--- src/rtl/demux_pkg.sv ---
// Shared types and helpers for the registered 1-to-N stream demultiplexer.
// Optional per-channel drain counters are enabled with the DEMUX_CNT_EN macro.
package demux_pkg;

  typedef enum logic {
    EMPTY = 1'b0,
    FULL  = 1'b1
  } chan_state_e;

  // Select width for n channels; never below one bit.
  function automatic int unsigned sel_w(input int unsigned n);
    return (n < 2) ? 1 : $clog2(n);
  endfunction

endpackage

--- src/rtl/demux_chan_reg.sv ---
// One-entry valid/ready channel register: loads a word, holds it until drained.
// A drain and a load in the same cycle keep the register full (1 word/clk).
module demux_chan_reg
  import demux_pkg::*;
#(
  parameter int unsigned W = 8
) (
  input  logic         clk,
  input  logic         rst,
  input  logic         load,
  input  logic [W-1:0] load_data,
  input  logic         ready,
  output logic         valid,
  output logic [W-1:0] data
);

  chan_state_e state;
  chan_state_e state_nxt;
  logic        drain;

  assign drain = (state == FULL) & ready;

  always_ff @(posedge clk or posedge rst) begin
    if (rst) begin
      state <= EMPTY;
    end else begin
      state <= state_nxt;
    end
  end

  always_comb begin
    state_nxt = state;
    case (state)
      EMPTY:   if (load) state_nxt = FULL;
      FULL:    if (drain && !load) state_nxt = EMPTY;
      default: state_nxt = EMPTY;
    endcase
  end

  always_comb begin
    valid = (state == FULL);
  end

  // Data holds its last value after a drain; only a load overwrites it.
  always_ff @(posedge clk or posedge rst) begin
    if (rst) begin
      data <= '0;
    end else if (load) begin
      data <= load_data;
    end
  end

endmodule

--- src/rtl/stream_demux_1xn.sv ---
// Registered 1-to-N valid/ready stream demultiplexer with per-channel back-pressure.
// Define DEMUX_CNT_EN to add per-channel drain counters on out_cnt.
module stream_demux_1xn
  import demux_pkg::*;
#(
  parameter int unsigned N = 4,
  parameter int unsigned W = 8,
`ifdef DEMUX_CNT_EN
  parameter int unsigned CNT_W = 16,
`endif
  localparam int unsigned SEL_W = sel_w(N)
) (
  input  logic             clk,
  input  logic             rst,
  input  logic             in_valid,
  output logic             in_ready,
  input  logic [SEL_W-1:0] in_sel,
  input  logic [W-1:0]     in_data,
  output logic [N-1:0]     out_valid,
  input  logic [N-1:0]     out_ready,
  output logic [N*W-1:0]   out_data,
  output logic             err_sel
`ifdef DEMUX_CNT_EN
  ,
  output logic [N*CNT_W-1:0] out_cnt
`endif
);

  logic         sel_hit;
  logic         sel_valid;
  logic         sel_ready;
  logic         accept;
  logic [N-1:0] load;

  // Decode in_sel against real channels; an out-of-range select never stalls.
  always_comb begin
    sel_hit   = 1'b0;
    sel_valid = 1'b0;
    sel_ready = 1'b0;
    for (int k = 0; k < int'(N); k++) begin
      if (in_sel == SEL_W'(k)) begin
        sel_hit   = 1'b1;
        sel_valid = out_valid[k];
        sel_ready = out_ready[k];
      end
    end
    in_ready = !rst && (!sel_hit || !sel_valid || sel_ready);
    accept   = in_valid && in_ready;
    load     = '0;
    for (int k = 0; k < int'(N); k++) begin
      load[k] = accept && (in_sel == SEL_W'(k));
    end
  end

  for (genvar k = 0; k < int'(N); k++) begin : g_chan
    demux_chan_reg #(
      .W (W)
    ) u_chan (
      .clk       (clk),
      .rst       (rst),
      .load      (load[k]),
      .load_data (in_data),
      .ready     (out_ready[k]),
      .valid     (out_valid[k]),
      .data      (out_data[k*W +: W])
    );
  end

  // Accepted-and-dropped word flags a one-cycle error pulse.
  always_ff @(posedge clk or posedge rst) begin
    if (rst) begin
      err_sel <= 1'b0;
    end else begin
      err_sel <= accept && !sel_hit;
    end
  end

`ifdef DEMUX_CNT_EN
  for (genvar k = 0; k < int'(N); k++) begin : g_cnt
    logic [CNT_W-1:0] cnt;

    always_ff @(posedge clk or posedge rst) begin
      if (rst) begin
        cnt <= '0;
      end else if (out_valid[k] && out_ready[k]) begin
        cnt <= cnt + CNT_W'(1);
      end
    end

    assign out_cnt[k*CNT_W +: CNT_W] = cnt;
  end
`endif

endmodule
--- config.mk ---
export PLATFORM = ihp-sg13g2
export DESIGN_NAME = stream_demux_1xn
export DESIGN_NICKNAME = d
export VERILOG_FILES = /design/src/rtl/demux_pkg.sv /design/src/rtl/demux_chan_reg.sv /design/src/rtl/stream_demux_1xn.sv
export SDC_FILE = /design/constraint.sdc
export NUM_CORES = 1
export LEC_CHECK = 0
export ABC_AREA = 1
export BUFFER_PORTS_ARGS = -buffer_cell sg13g2_buf_2
export CAP_MARGIN = 5
export CORE_ASPECT_RATIO = 1.25
export CORE_MARGIN = 25
export CORE_UTILIZATION = 50
export DETAILED_ROUTE_END_ITERATION = 10
export GPL_TIMING_DRIVEN = 0
export PLACE_DENSITY = 0.77
export SKIP_LAST_GASP = 1
export SLEW_MARGIN = 20
export SYNTH_ARGS = -nofsm -noshare
export SYNTH_HDL_FRONTEND = slang
export SYNTH_SLANG_ARGS = --single-unit
--- constraint.sdc ---
create_clock -name clk -period 1.5 [get_ports clk]
set_input_delay 0.225 -clock clk [delete_from_list [all_inputs] [get_ports clk]]
set_output_delay 0.225 -clock clk [all_outputs]
set_load 0.05 [all_outputs]
==> impl_summary.md, run 1 <==
Status
The run finished with clean final reports.

Worst setup path
The kind of cell adding the most delay to the critical path is simple AND/OR/NAND/NOR gates. In this run the worst path has a maximum fanout of 8. The worst setup slack for register-to-register paths is around 260 ps. On the worst path, the slowest cell contributes a delay of between 200 and 250 ps. The startpoint kind of the worst setup timing path is an input port. The critical path goes through buf_2 -> inv_2 -> nor2_2 -> buf_1 -> nand2_1 -> nand2_1 -> nor2_2 -> nor3_2 -> buf_8 -> buf_1 -> nand3_1 -> nand2_1. Data on the critical path arrives at its endpoint at approximately 1500 ps.

The worst-path cell with the longest stage delay is nor3_2. The critical path start-end classification is input port to flop. The worst setup path is captured at a flop. Among the stages of the critical path, the cell type that occurs most often is nand2_1. The data required time of the critical path is 1600 ps. Measured in cells, the most critical reg-to-reg path has a length of 9. In this run the critical register-to-register path is captured at g_chan[0].u_chan.data[3]. The worst register-to-register path begins at g_chan[1].u_chan.valid. The number of buffers and inverters on the critical path is 5.

Yosys
For this run, the number of Yosys warnings is 1. The commonest cells after synthesis are nand2_1 (78), dfrbpq_1 (36), nand3_1 (36), buf_1 (9), inv_1 (6). The dominant register cell in the synthesized netlist is dfrbpq_1. The netlist area before placement is approximately 2900 sq um. The count of state elements after synthesis is 36. The main combinational cell family by area after synthesis is simple AND/OR/NAND/NOR gates. The number of different library cells used by synthesis comes to 11. The multiplexer fraction of the synthesized cell area is 0%. The synthesized netlist devotes around 33% of its cell area to simple gates. The largest area contributor in the netlist is dfrbpq_1. The mean instance size in the synthesized netlist is around 16 sq um.

Summing the sequential cell areas from Yosys gives between 60% and 70% of the chip area. The synthesized netlist devotes 0% of its cell area to XOR and XNOR gates. Summing the areas of all compound-gate instances in the mapped netlist gives 0% of the synthesized area. The cell count after synthesis came out at 179.

After synthesis, the cell types taking the most area are dfrbpq_1 (60%), nand2_1 (19%), nand3_1 (11%). The area fraction of the dominant cell type after synthesis is roughly three fifths. The most common cell in the synthesized netlist is nand2_1.

The number of nets handed over by synthesis was ~200.

Clock network
After clock tree synthesis, the clock-pin slew on the worst setup and hold paths is around 40 ps. After clock tree synthesis, the flow added hold-fix buffers numbering 0. The number of sinks handled by clock tree synthesis is 36.

The number of H-tree branching levels is 3. Post-CTS timing repair inserted 0 buffers for setup. Clock tree synthesis inserted a total of 9 buffers. The source-to-sink clock delay at the later pin of the worst-skew pair is 220 ps. The root buffer selected by CTS is buf_4. The post-cts gate resize count is 0. TritonCTS built the clock tree.

The number of buffers between clock root and the deepest sink is 2.

Detailed routing
The first routing iteration left 76 violations. The number of antenna-violating nets in the routed design is 0. The total via count in the routed design is 1392.

The routed design has 6598 um of wire. Before antenna repair, the detailed router went through 4 iterations. The average routed wire per standard cell is 25.18 um. Using the TritonRoute via totals, the vias-per-cell ratio works out to between 5 and 6.

The remaining design rule violation count is 0.

Global routing
Global routing consumed, over all layers together, between 5 and 6% of the routing resources. The first global-routing pass estimated approximately 9900 um of wire. The remaining global-route overflow is 0. The via count of the first global-routing pass is between 1000 and 1500. The initial antenna violation count is 0. Entering global routing, the biggest net connects 9 pins.

Placed design
The HPWL after detailed placement is around 5300 um. In this run the tool buffered the top-level ports with 53 buffer cells. The routability-driven placement congestion ratio is roughly 0.53.

The number of cells after detailed placement is about 250.

Timing
Setup violations remaining at the end of the flow were counted as 0. The slew of the pin with the lowest slew margin is about 260 ps. Setup repair after global routing left no endpoint under its margin.

Summed over all failing endpoints, the final setup total negative slack is 0 ps. The clock period minus final worst setup slack is roughly 1400 ps. The count of final max-slew check failures is 0. Measured against its own limit, the worst slew margin works out to 89.68%.

The setup skew after layout is 2.921 ps. The max-fanout violation count came to 0. The final clock period utilization by the worst path is around 93%.

The minimum hold slack is ~210 ps. Static timing analysis puts the maximum clock frequency at ~720 MHz. The final count of hold timing violations is 0.

Job
Across the run, the number of max-cap violations was 0.

Floorplanning
The design received a total of 0 well taps at floorplan. The total area inside the core boundary comes to ~5600 sq um. In this run the core area contains 22 standard-cell rows. The die area is approximately 16000 sq um. The height of the die is 135.7 um. The top-level port count is 55. The horizontal extent of the die is 118.5 um. The initial utilization of the core area, before any placement, comes to between 50% and 60%.

Finish
Counting the fill cells in the layout gives 310. The number of nets in the finished design is ~280. Relative to the synthesized area, the layout overhead comes to 25.77%. The number of antenna diodes in the final layout is 0. The non-filler instance count after layout is 262. The ratio of cells with drive above 1 in the final layout is between 20 and 30%.

Pwr
Across the VDD grid, the largest voltage drop is between 10000 and 15000 uV. The total power of the final layout is roughly 2.7 mW. Summed over all cells, the static leakage comes to approximately 140 nW. In this run the power density over the cells is between 700 and 800 nW/um^2.

Worst hold path
In this run the worst hold path is classified as input port to flop. The worst hold path begins at out_ready[1]. The worst min-delay path endpoint is g_chan[1].u_chan.valid. The cell depth of the worst min-delay path is 4.
area by class of cell:
type                    instances  area [sq um]  area share [%]
plain buffers                  12         136.1           3.686
tie cells                       1         7.258          0.1966
flip-flops and latches         36          1764           47.76
multi-input cells             121         974.3           26.39
clock buffers                   9         130.6           3.538
clock inverters                 4         21.77          0.5897
repair buffers                 70         604.2           16.36
inverters                       9         54.43           1.474
flip-flops by register name, summed over array words and instances, names as in the netlist:
register             flops
g_chan.u_chan.valid      4
g_chan.u_chan.data      32
layout by cell type, fill, tap and decap left out, drive strengths merged:
cell    netlist  final
dfrbpq       36     36
nand2        79     79
inv           9     13
buf          12     91
nor3          1      1
nor2          5      5
tielo         1      1
nand3        36     36
where the power goes:
part           total (mW)  internal, mW  switching [mW]
registers            1.61          1.55          0.0587
logic               0.682         0.186           0.496
clock network       0.441         0.227           0.214
layer usage:
layer,wire length (um),global-route usage (%),vias to the layer above
Metal5,0,0,-
Metal4,100,0,0
Metal3,2977,9.495,25
Metal2,3520,15.02,613
Metal1,-,-,754
metrics by stage:
step	area, sq um	worst slack [ps]	utilization [%]
3_3_place_gp	3417	112.9	60.70
3_5_place_dp	3540	-98.99	62.89
4_1_cts	3692	131.4	65.60
2_1_floorplan	2936	296.9	-
6_report	3692	101.4	65.60
5_1_grt	3692	6.183	65.60
how the worst max path moves through the flow:
| stage | depth (start not counted) | slack, ps | to | startpoint |
|---|---|---|---|---|
| floorplan | 10 | 300 | g_chan[0].u_chan.data[0] | in_sel[0] |
| global placement | 2 | 110 | g_chan[3].u_chan.data[3] | rst |
| detailed placement | 12 | -100 | g_chan[0].u_chan.data[2] | in_sel[0] |
| CTS | 12 | 130 | g_chan[0].u_chan.data[2] | in_sel[0] |
| global route | 12 | 6 | g_chan[3].u_chan.data[6] | in_sel[0] |
| finish | 12 | 100 | g_chan[0].u_chan.data[3] | in_sel[0] |
worst reg2reg max path, stage by stage, from the launching register on:
cell	delay (ps)
dfrbpq_1	180
nand2_1	60
nand2_1	70
nand2_1	60
nor2_2	50
nor3_2	220
buf_8	140
buf_1	180
nand3_1	110
nand2_1	60
kinds of logic after synthesis:
family / Yosys count
AND/OR/NAND/NOR: 121
flip-flops: 36
buffers and inverters: 21
other: 1
No activity file was read; power rests on OpenSTA's default activity.
==> run 2, diff against run 1 <==
--- a/config.mk
+++ b/config.mk
@@ -13,6 +13,7 @@
 export CORE_UTILIZATION = 50
 export DETAILED_ROUTE_END_ITERATION = 10
 export GPL_TIMING_DRIVEN = 0
+export MAX_ROUTING_LAYER = Metal4
 export PLACE_DENSITY = 0.77
 export SKIP_LAST_GASP = 1
 export SLEW_MARGIN = 20
==> constraint.sdc (replaced) <==
create_clock -name clk -period 1.4 [get_ports clk]
set_input_delay 0.21 -clock clk [delete_from_list [all_inputs] [get_ports clk]]
set_output_delay 0.21 -clock clk [all_outputs]
set_load 0.05 [all_outputs]
==> run 2 against run 1 <==
Effect of this change:
- sequential cell count is the same
- cell area grew 0.34%
- critical path depth did not move
- count of clock-buffer cells in the layout stayed put
- first-iteration DRC count shrank 9.2%
- register-to-register slack worse by 70 ps
- via count fell by 0.79%
- global-route usage increased by 2.3 points
- worst hold slack worse by 15 ps
- setup slack got worse by 16 ps
- largest cell class unchanged
- highest routed layer unchanged
==> impl_summary.md, run 2 (synthesis results as in run 1) <==
Worst setup path
The capturing element type of the critical path is a flop. Counting stages on the worst path, the most repeated cell is nand2_1. Data on the critical path arrives at its endpoint at 1420 ps. Broken down by cell family, the worst path's largest delay share belongs to simple AND/OR/NAND/NOR gates. The critical path start-end classification is input port to flop. Traced cell by cell, the critical path runs through buf_2 -> inv_2 -> nor2_2 -> buf_1 -> nand2_1 -> nand2_1 -> nor2_2 -> nor3_2 -> buf_8 -> buf_1 -> nand3_1 -> nand2_1.

Counting buffers and inverters, the worst setup path is 12 cells deep. The worst-path cell with the longest stage delay is nor3_2. The critical-path maximum fanout is 8. The largest single stage delay on the critical path is roughly 210 ps. The number of buffers and inverters on the critical path is 5. The startpoint kind of the worst setup timing path is an input port. The worst-case reg-to-reg path depth is 9. STA puts the critical path data required time at ~1500 ps.

Timing
The final count of hold timing violations is 0. The slew of the pin with the lowest slew margin is 235.4 ps. The slack of the critical path is between 80 and 90 ps. The maximum frequency from static timing analysis is about 760 MHz. The final clock period utilization by the worst path is a little over nine tenths.

The clock period could shrink to approximately 1300 ps. The max-fanout violation count was 0. In this run the tightest slew margin relative to its limit is slightly above 90%.

Setup total negative slack on the finished layout was measured at 0 ps. The clock arrives with 3.737 ps of skew. The count of final max-slew check failures was 0. Setup violations remaining at the end of the flow were counted as 0. Setup repair after global routing left no endpoint under its margin.

Clock network
The TritonCTS buffer count is 9. After clock tree synthesis, the clock-pin slew on the worst setup and hold paths is ~40 ps. TritonCTS built the clock tree.

The tree is rooted in a buf_4. The number of H-tree branching levels is 3. The clock reaches the later pin of the worst-skew pair after roughly 220 ps. The number of buffers between clock root and the deepest sink is 2.

The number of sinks handled by clock tree synthesis is 36.

Placed design
At the placement stage, the worst setup path has a slack of -184.0 ps. At the end of routability-driven placement, the weighted congestion stood at 0.6563. In this run the tool buffered the top-level ports with 53 buffer cells. The HPWL reported at the end of detailed placement is around 5300 um.

Finish
The share of the core filled with cells in the final layout is between 60 and 70%. Across the whole layout, storage elements account for approximately 1800 sq um. In the layout the commonest cells are nand2_1 (78), buf_2 (56), nand3_1 (36), dfrbpq_1 (36), buf_1 (24). Relative to the synthesized area, the layout overhead comes to 26.21%. The register with the most flip-flops in the final layout is g_chan.u_chan.data. Leaving out fill and tap cells, the most frequent cell in the layout is nand2_1. The ratio of cells with drive above 1 in the final layout is 29.66%. The count of filler cells inserted in the layout is 307. The number of antenna diodes in the final layout is 0.

The flip-flop count of the largest register, all copies and words added is 32. The number of nets in the finished design is about 280. The multi-input logic area is about 1000 sq um.

Pwr
Across the VDD grid, the largest voltage drop is about 12000 uV. In this run the power density over the cells is around 790 nW/um^2. Per report_power, the clock group accounts for between 15 and 20% of the total. Of the total power, the share spent switching nets is around 28%. Registers are responsible for approximately three fifths of the overall power. Summed over all nets, the switching power comes to between 0.8 and 0.9 mW. For this design the static power due to leakage is about 140 nW. Summing internal, switching and leakage power gives 2.929 mW. In this run, the combinational gates consume 25.0% of the power. The internal power of the cells totals between 2 and 2.5 mW.

Worst hold path
Along the worst hold path, the cell count comes to 3. The min-delay analysis places its worst path in the category input port to flop.

Detailed routing
The total detailed-routing wirelength is 6635 um. The post-detailed-route via-to-cell ratio is 5.251. The total via count in the routed design is approximately 1400. In the routed design, unresolved DRC markers number 0. In this run, the number of DRC markers left after iteration 0 of detailed routing was 69. The number of antenna-violating nets in the routed design is 0. The number of detailed-routing iterations run before antenna repair is 4. The average routed wire per standard cell is 25.23 um.

Status
The run finished with clean final reports.

Global routing
After global routing the overflow that remains totals 0. Across every metal layer, demand over resource in global routing totals a little over 8%. The wire length of the first global-routing pass is a little under 10000 um. The via count of the first global-routing pass is between 1000 and 1500. The initial antenna violation count is 0. The pin count of the biggest net entering global routing is 9.

Floorplanning
Once the floorplan was initialized, standard cells occupied a little over half of the core. In this run the count of I/O pins placed on the die edge is 55. The floorplan has 22 rows.

The horizontal extent of the die is between 100 and 150 um. The height of the die is 135.7 um. The die covers 16080 sq um.

The design received a total of 0 well taps at floorplan. The area of the core is between 5000 and 6000 sq um.

Job
The tool flagged a number of max-cap violations equal to 0.
-- run 2: cell count changes in the layout (fill, tap and decap cells not counted), sizes merged --
cell / previous run / this run
buf: 91 / 92
-- run 2: path summary, 6_finish.rpt --
path | startpoint | end | slack, ps
max | in_sel[1] | g_chan[1].u_chan.data[0] | 90
min | in_data[6] | g_chan[1].u_chan.data[6] | 200
max reg2reg | g_chan[1].u_chan.valid | g_chan[1].u_chan.data[0] | 190
min reg2reg | g_chan[3].u_chan.data[4] | g_chan[3].u_chan.data[4] | 290
max in group asynchronous | rst | g_chan[3].u_chan.data[0] | 610
min in group asynchronous | rst | g_chan[2].u_chan.data[6] | 350
-- run 2: worst register-to-register path: cells and delay by family (launching register included) --
family | cells | stage delay (ps)
and+or+nand+nor | 7 | 630
buffers and inverters | 2 | 300
DFF | 1 | 180
-- run 2: power by group through the flow --
stage	Sequential (mW)	Clock [mW]	Combinational, mW
2_1_floorplan	2.07	0	0.152
3_3_place_gp	1.74	0	0.722
3_5_place_dp	1.74	0	0.742
4_1_cts	1.73	0.482	0.742
5_1_grt	1.74	0.525	0.778
6_report	1.73	0.471	0.732
-- run 2: per-stage QoR --
stage	cell area (sq um)	hold WS [ps]	std cells
floorplan	2936	279.8	179
global placement	3417	275.2	232
detailed placement	3540	278.9	249
CTS	3692	191.2	262
global route	3705	179.0	263
finish	3705	198.3	263
-- run 2: layer usage --
| layer | GRT usage (%) | routed length, um | vias up |
|---|---|---|---|
| Metal1 | - | - | 757 |
| Metal2 | 14.66 | 3486 | 595 |
| Metal3 | 9.696 | 2967 | 29 |
| Metal4 | 0 | 182 | 0 |
| Metal5 | - | 0 | - |
-- run 2: repair_timing --
action,in CTS,in global routing
hold buffers,0,0
setup buffers,0,1
gates resized for setup,0,3
endpoints found under the setup margin,0,24
-- run 2: cell type report --
class / count / area share (%)
plain buffers: 12 / 3.673
tie cells: 1 / 0.1959
clock buffers: 9 / 3.526
clock inverters: 4 / 0.5877
flip-flops and latches: 36 / 47.60
inverters: 9 / 1.469
multi-input cells: 121 / 26.30
repair buffers: 71 / 16.65
==> run 3, diff against run 2 <==
--- a/config.mk
+++ b/config.mk
@@ -5,7 +5,6 @@
 export SDC_FILE = /design/constraint.sdc
 export NUM_CORES = 1
 export LEC_CHECK = 0
-export ABC_AREA = 1
 export BUFFER_PORTS_ARGS = -buffer_cell sg13g2_buf_2
 export CAP_MARGIN = 5
 export CORE_ASPECT_RATIO = 1.25
@@ -14,7 +13,7 @@
 export DETAILED_ROUTE_END_ITERATION = 10
 export GPL_TIMING_DRIVEN = 0
 export MAX_ROUTING_LAYER = Metal4
-export PLACE_DENSITY = 0.77
+export PLACE_DENSITY = 0.79
 export SKIP_LAST_GASP = 1
 export SLEW_MARGIN = 20
 export SYNTH_ARGS = -nofsm -noshare
==> run 3 against run 2 <==
Effect of this change:
- sequential cell count unchanged
- area after synthesis down 8.9%
- synthesized cell count down 44%
- die area down 5.4%
- critical path depth down 6
- combinational power down 3.4%
- register-to-register slack better by 190 ps
- non-clock buffer count down 13
- utilization down 0.36 points
- first-iteration DRC count up 10%
- total power down 1.5%
- sequential share of layout area up 4.8 points
- critical path type is now input port to output pin
- highest routed layer unchanged
==> impl_summary.md, run 3 <==
Pwr
For this design the static power due to leakage is around 140 nW. The total power of the final layout is ~2.9 mW. The peak supply drop is about 4400 uV. Net switching is approximately a quarter of the power. The power density over the cells is between 800 and 900 nW/um^2. In this run, flip-flops and latches consume 59.3% of the power. The cell internal power dissipation is between 2 and 2.5 mW. The share of total power dissipated in combinational logic is between 20% and 30%. The clock share of power is between 10% and 20%. The net switching power figure is around 0.76 mW.

Yosys
The mean instance size in the synthesized netlist is between 20 and 30 sq um. After synthesis, the cell types taking the most area are dfrbpq_1 (66%), mux2_1 (22%), buf_4 (1.6%). Among all flip-flop cells after synthesis, the most frequent one is dfrbpq_1. The synthesized netlist occupies a cell area of 2674 sq um. The fraction of the mapped netlist area in compound gates is under 10%. Among all cell types in the netlist, the one instantiated most often is dfrbpq_1. dfrbpq_1 takes more of the synthesized area than any other cell. The count of state elements after synthesis is 36. Summing the sequential cell areas from Yosys gives approximately two thirds of the chip area. The net count after synthesis is approximately 120. After synthesis, the share of cell area in mux cells is between 20% and 30%.

The number of distinct library cell variants in the gate-level netlist after synthesis is 19. The main combinational cell family by area after synthesis is multiplexers. After Yosys synthesis, and, or, nand and nor cells account for just under 6% of the synthesized area. After synthesis, the largest area contributor takes up between 60% and 70% of total cell area. After synthesis, the most frequently instantiated cells are dfrbpq_1 (36), mux2_1 (32), buf_1 (5), nand2b_1 (4).

The post-synthesis instance total is 101. The xor and xnor area share after synthesis is 0%. The synthesis warning total is 1.

Timing
The max-fanout violation count is 0. The final count of hold timing violations is 0. The setup-violating endpoint count in the final report is 0.

The minimum hold slack is ~200 ps. Static timing analysis puts the maximum clock frequency at between 800 and 900 MHz. The count of final max-slew check failures came to 0. At the pin with the least slew margin, the transition time is 252.4 ps. In the finished design, the share of the clock period the worst path needs comes to 79.80%.

The setup skew after layout is between 3 and 4 ps. After routing, the total negative slack on setup checks comes to 0 ps. The clock period could shrink to about 1100 ps.

Setup repair after global routing left no endpoint under its margin. The slack of the critical path is 282.7 ps. The worst max-slew margin expressed relative to the limit is roughly 90%.

Placed design
The congestion estimate from routability-driven global placement came to about 0.68. The total of buffers placed on input and output ports is 53. The HPWL reported at the end of detailed placement is between 4000 and 5000 um. The setup slack at placement is 240.5 ps. The placed standard-cell area is 3215 sq um. The number of cells after detailed placement is between 150 and 200.

Floorplanning
The die covers ~15000 sq um. The horizontal extent of the die is roughly 120 um. The number of well taps is 0. The floorplan has 21 rows. The height of the die is about 130 um.

The area of the core is around 5100 sq um. The initial utilization of the core area, before any placement, comes to approximately half. The top-level port count is 55.

Worst hold path
For hold timing, the worst endpoint is g_chan[3].u_chan.valid. The worst hold path begins at out_ready[3]. The type of the most critical hold path is input port to flop. The cell depth of the worst min-delay path is 3.

Finish
The number of nets in the finished design is 190. The summed area of non-filler cells in the final layout is 3368 sq um. The number of diodes is 0. The layout overhead on the synthesized area is 25.92%. The flip-flop count of the largest register, all copies and words added is 32. The share of the core filled with cells in the final layout is between 60% and 70%. The non-filler instance count after layout is between 150 and 200. The post-route netlist has approximately 39% of its cells at a drive strength greater than 1. The register with the most flip-flops in the final layout is g_chan.u_chan.data. The most common library cell in the layout ignoring fill and taps is buf_2. In the layout the commonest cells are buf_2 (53), dfrbpq_1 (36), mux2_1 (32), buf_1 (13), buf_4 (12).

Detailed routing
The Metal4 wire length is about 87 um. For this block, the routed nets add up to ~5500 um of wire. The routed design uses about 2400 um of Metal3 wire. The number of antenna-violating nets in the routed design is 0.

The average routed wire per standard cell is approximately 31 um. The first detailed-routing pass took 4 iterations. Summing over every cut layer, the via total after detailed routing is just under 1000. In the final routing, the length of wire on Metal2 measures a little over 3000 um.

The highest metal layer used by the detailed router is Metal4. In this run, the number of DRC markers left after iteration 0 of detailed routing was 76. The remaining design rule violation count is 0.

The post-detailed-route via-to-cell ratio is between 5 and 6.

Clock network
The TritonCTS buffer count is 9. The clock transition at the registers of the reported paths is around 40 ps. The number of buffers between clock root and the deepest sink is 2. The number of H-tree branching levels is 3. The number of gates resized after CTS was 0.

The post-CTS setup repair buffer count is 0. After clock tree synthesis, the flow added hold-fix buffers numbering 0. The root buffer selected by CTS is buf_4. The clock net in this run drives a total of 36 sinks. The source-to-sink clock delay at the later pin of the worst-skew pair is 210 ps. The CTS tree is built.

Worst setup path
In this run the critical register-to-register path is launched from g_chan[1].u_chan.valid. At the worst endpoint, the required time is approximately 1200 ps. The capturing element type of the critical path is an output pin. The worst setup slack for register-to-register paths is around 380 ps. The worst-case reg-to-reg path depth is 5. The highest cell delay on the worst timing path is 210 ps. The critical path start-end classification is input port to output pin. The cell occurring most often along the worst timing path is buf_2.

The endpoint identified for the worst register-to-register timing path is g_chan[1].u_chan.data[5]. For this design, the slowest cell found on the critical path is buf_1. The startpoint kind of the worst setup timing path is an input port. STA puts the critical path data arrival time at roughly 900 ps. The critical-path maximum fanout is 8. The signal on the critical path passes through buf_2 -> inv_2 -> buf_1 -> o21ai_1 -> a221oi_1 -> buf_2.

Job
The reported max-cap violation count is 0.

Global routing
The via count of the first global-routing pass is between 1000 and 1500. The global routing usage summed across all routing layers is between 6 and 7%. Entering global routing, the biggest net connects 9 pins. After global routing the overflow that remains totals 0. The initial antenna violation count is 0.

The first global-routing pass estimated slightly above 8000 um of wire.

Status
The flow ran to the end, and the final reports show no timing, DRC or antenna violations.
run 3: cell count changes after synthesis, sizes merged, moves of 2 or more:
cell    delta
buf        -3
nand2b     +4
nand3     -35
nand2     -76
nand4      +2
mux2      +32
nor2       -4
nor2b      +2
o21ai      +2
nand3b     +2
inv        -6
run 3: kinds of logic after synthesis:
family / after synthesis
multiplexers: 32
buffers and inverters: 12
other: 1
AND/OR/NAND/NOR: 16
flip-flops: 36
AO/OA/AOI/OAI: 4
run 3: area by class of cell:
| class | instances | area (sq um) |
|---|---|---|
| plain buffers | 9 | 103.4 |
| multi-input cells | 52 | 783.8 |
| repair buffers | 61 | 538.9 |
| clock buffers | 9 | 130.6 |
| tie cells | 1 | 7.258 |
| flip-flops and latches | 36 | 1764 |
| fillers | 242 | 1776 |
| inverters | 3 | 18.14 |
| clock inverters | 4 | 21.77 |
run 3: power by group through the flow:
| stage | sequential (mW) | clock (mW) | combinational [mW] |
|---|---|---|---|
| 5_1_grt | 1.73 | 0.515 | 0.747 |
| 3_5_place_dp | 1.73 | 0 | 0.719 |
| 3_3_place_gp | 1.72 | 0 | 0.705 |
| 6_report | 1.71 | 0.466 | 0.707 |
| 4_1_cts | 1.71 | 0.476 | 0.722 |
| 2_1_floorplan | 2.04 | 0 | 0.153 |
run 3: worst max-delay path by stage:
stage                        start                        to  slack (ps)  depth (start not counted)
final                          rst                  in_ready         280                          6
after floorplan                rst                  in_ready         170                          3
after global routing           rst                  in_ready         210                          6
after CTS                      rst                  in_ready         290                          6
after detailed placement  in_valid  g_chan[1].u_chan.data[3]         240                          6
after global placement         rst                  in_ready         170                          5
run 3: metal layers:
| metal | track usage, % | vias up |
|---|---|---|
| Metal1 | - | 521 |
| Metal2 | 13.05 | 438 |
| Metal5 | - | - |
| Metal3 | 7.643 | 16 |
| Metal4 | 0 | 0 |
run 3: worst max-delay path: cells and delay by family:
| family | cells | cell delay, ps |
|---|---|---|
| AO/OA/AOI/OAI | 2 | 180 |
| buffers and inverters | 4 | 510 |
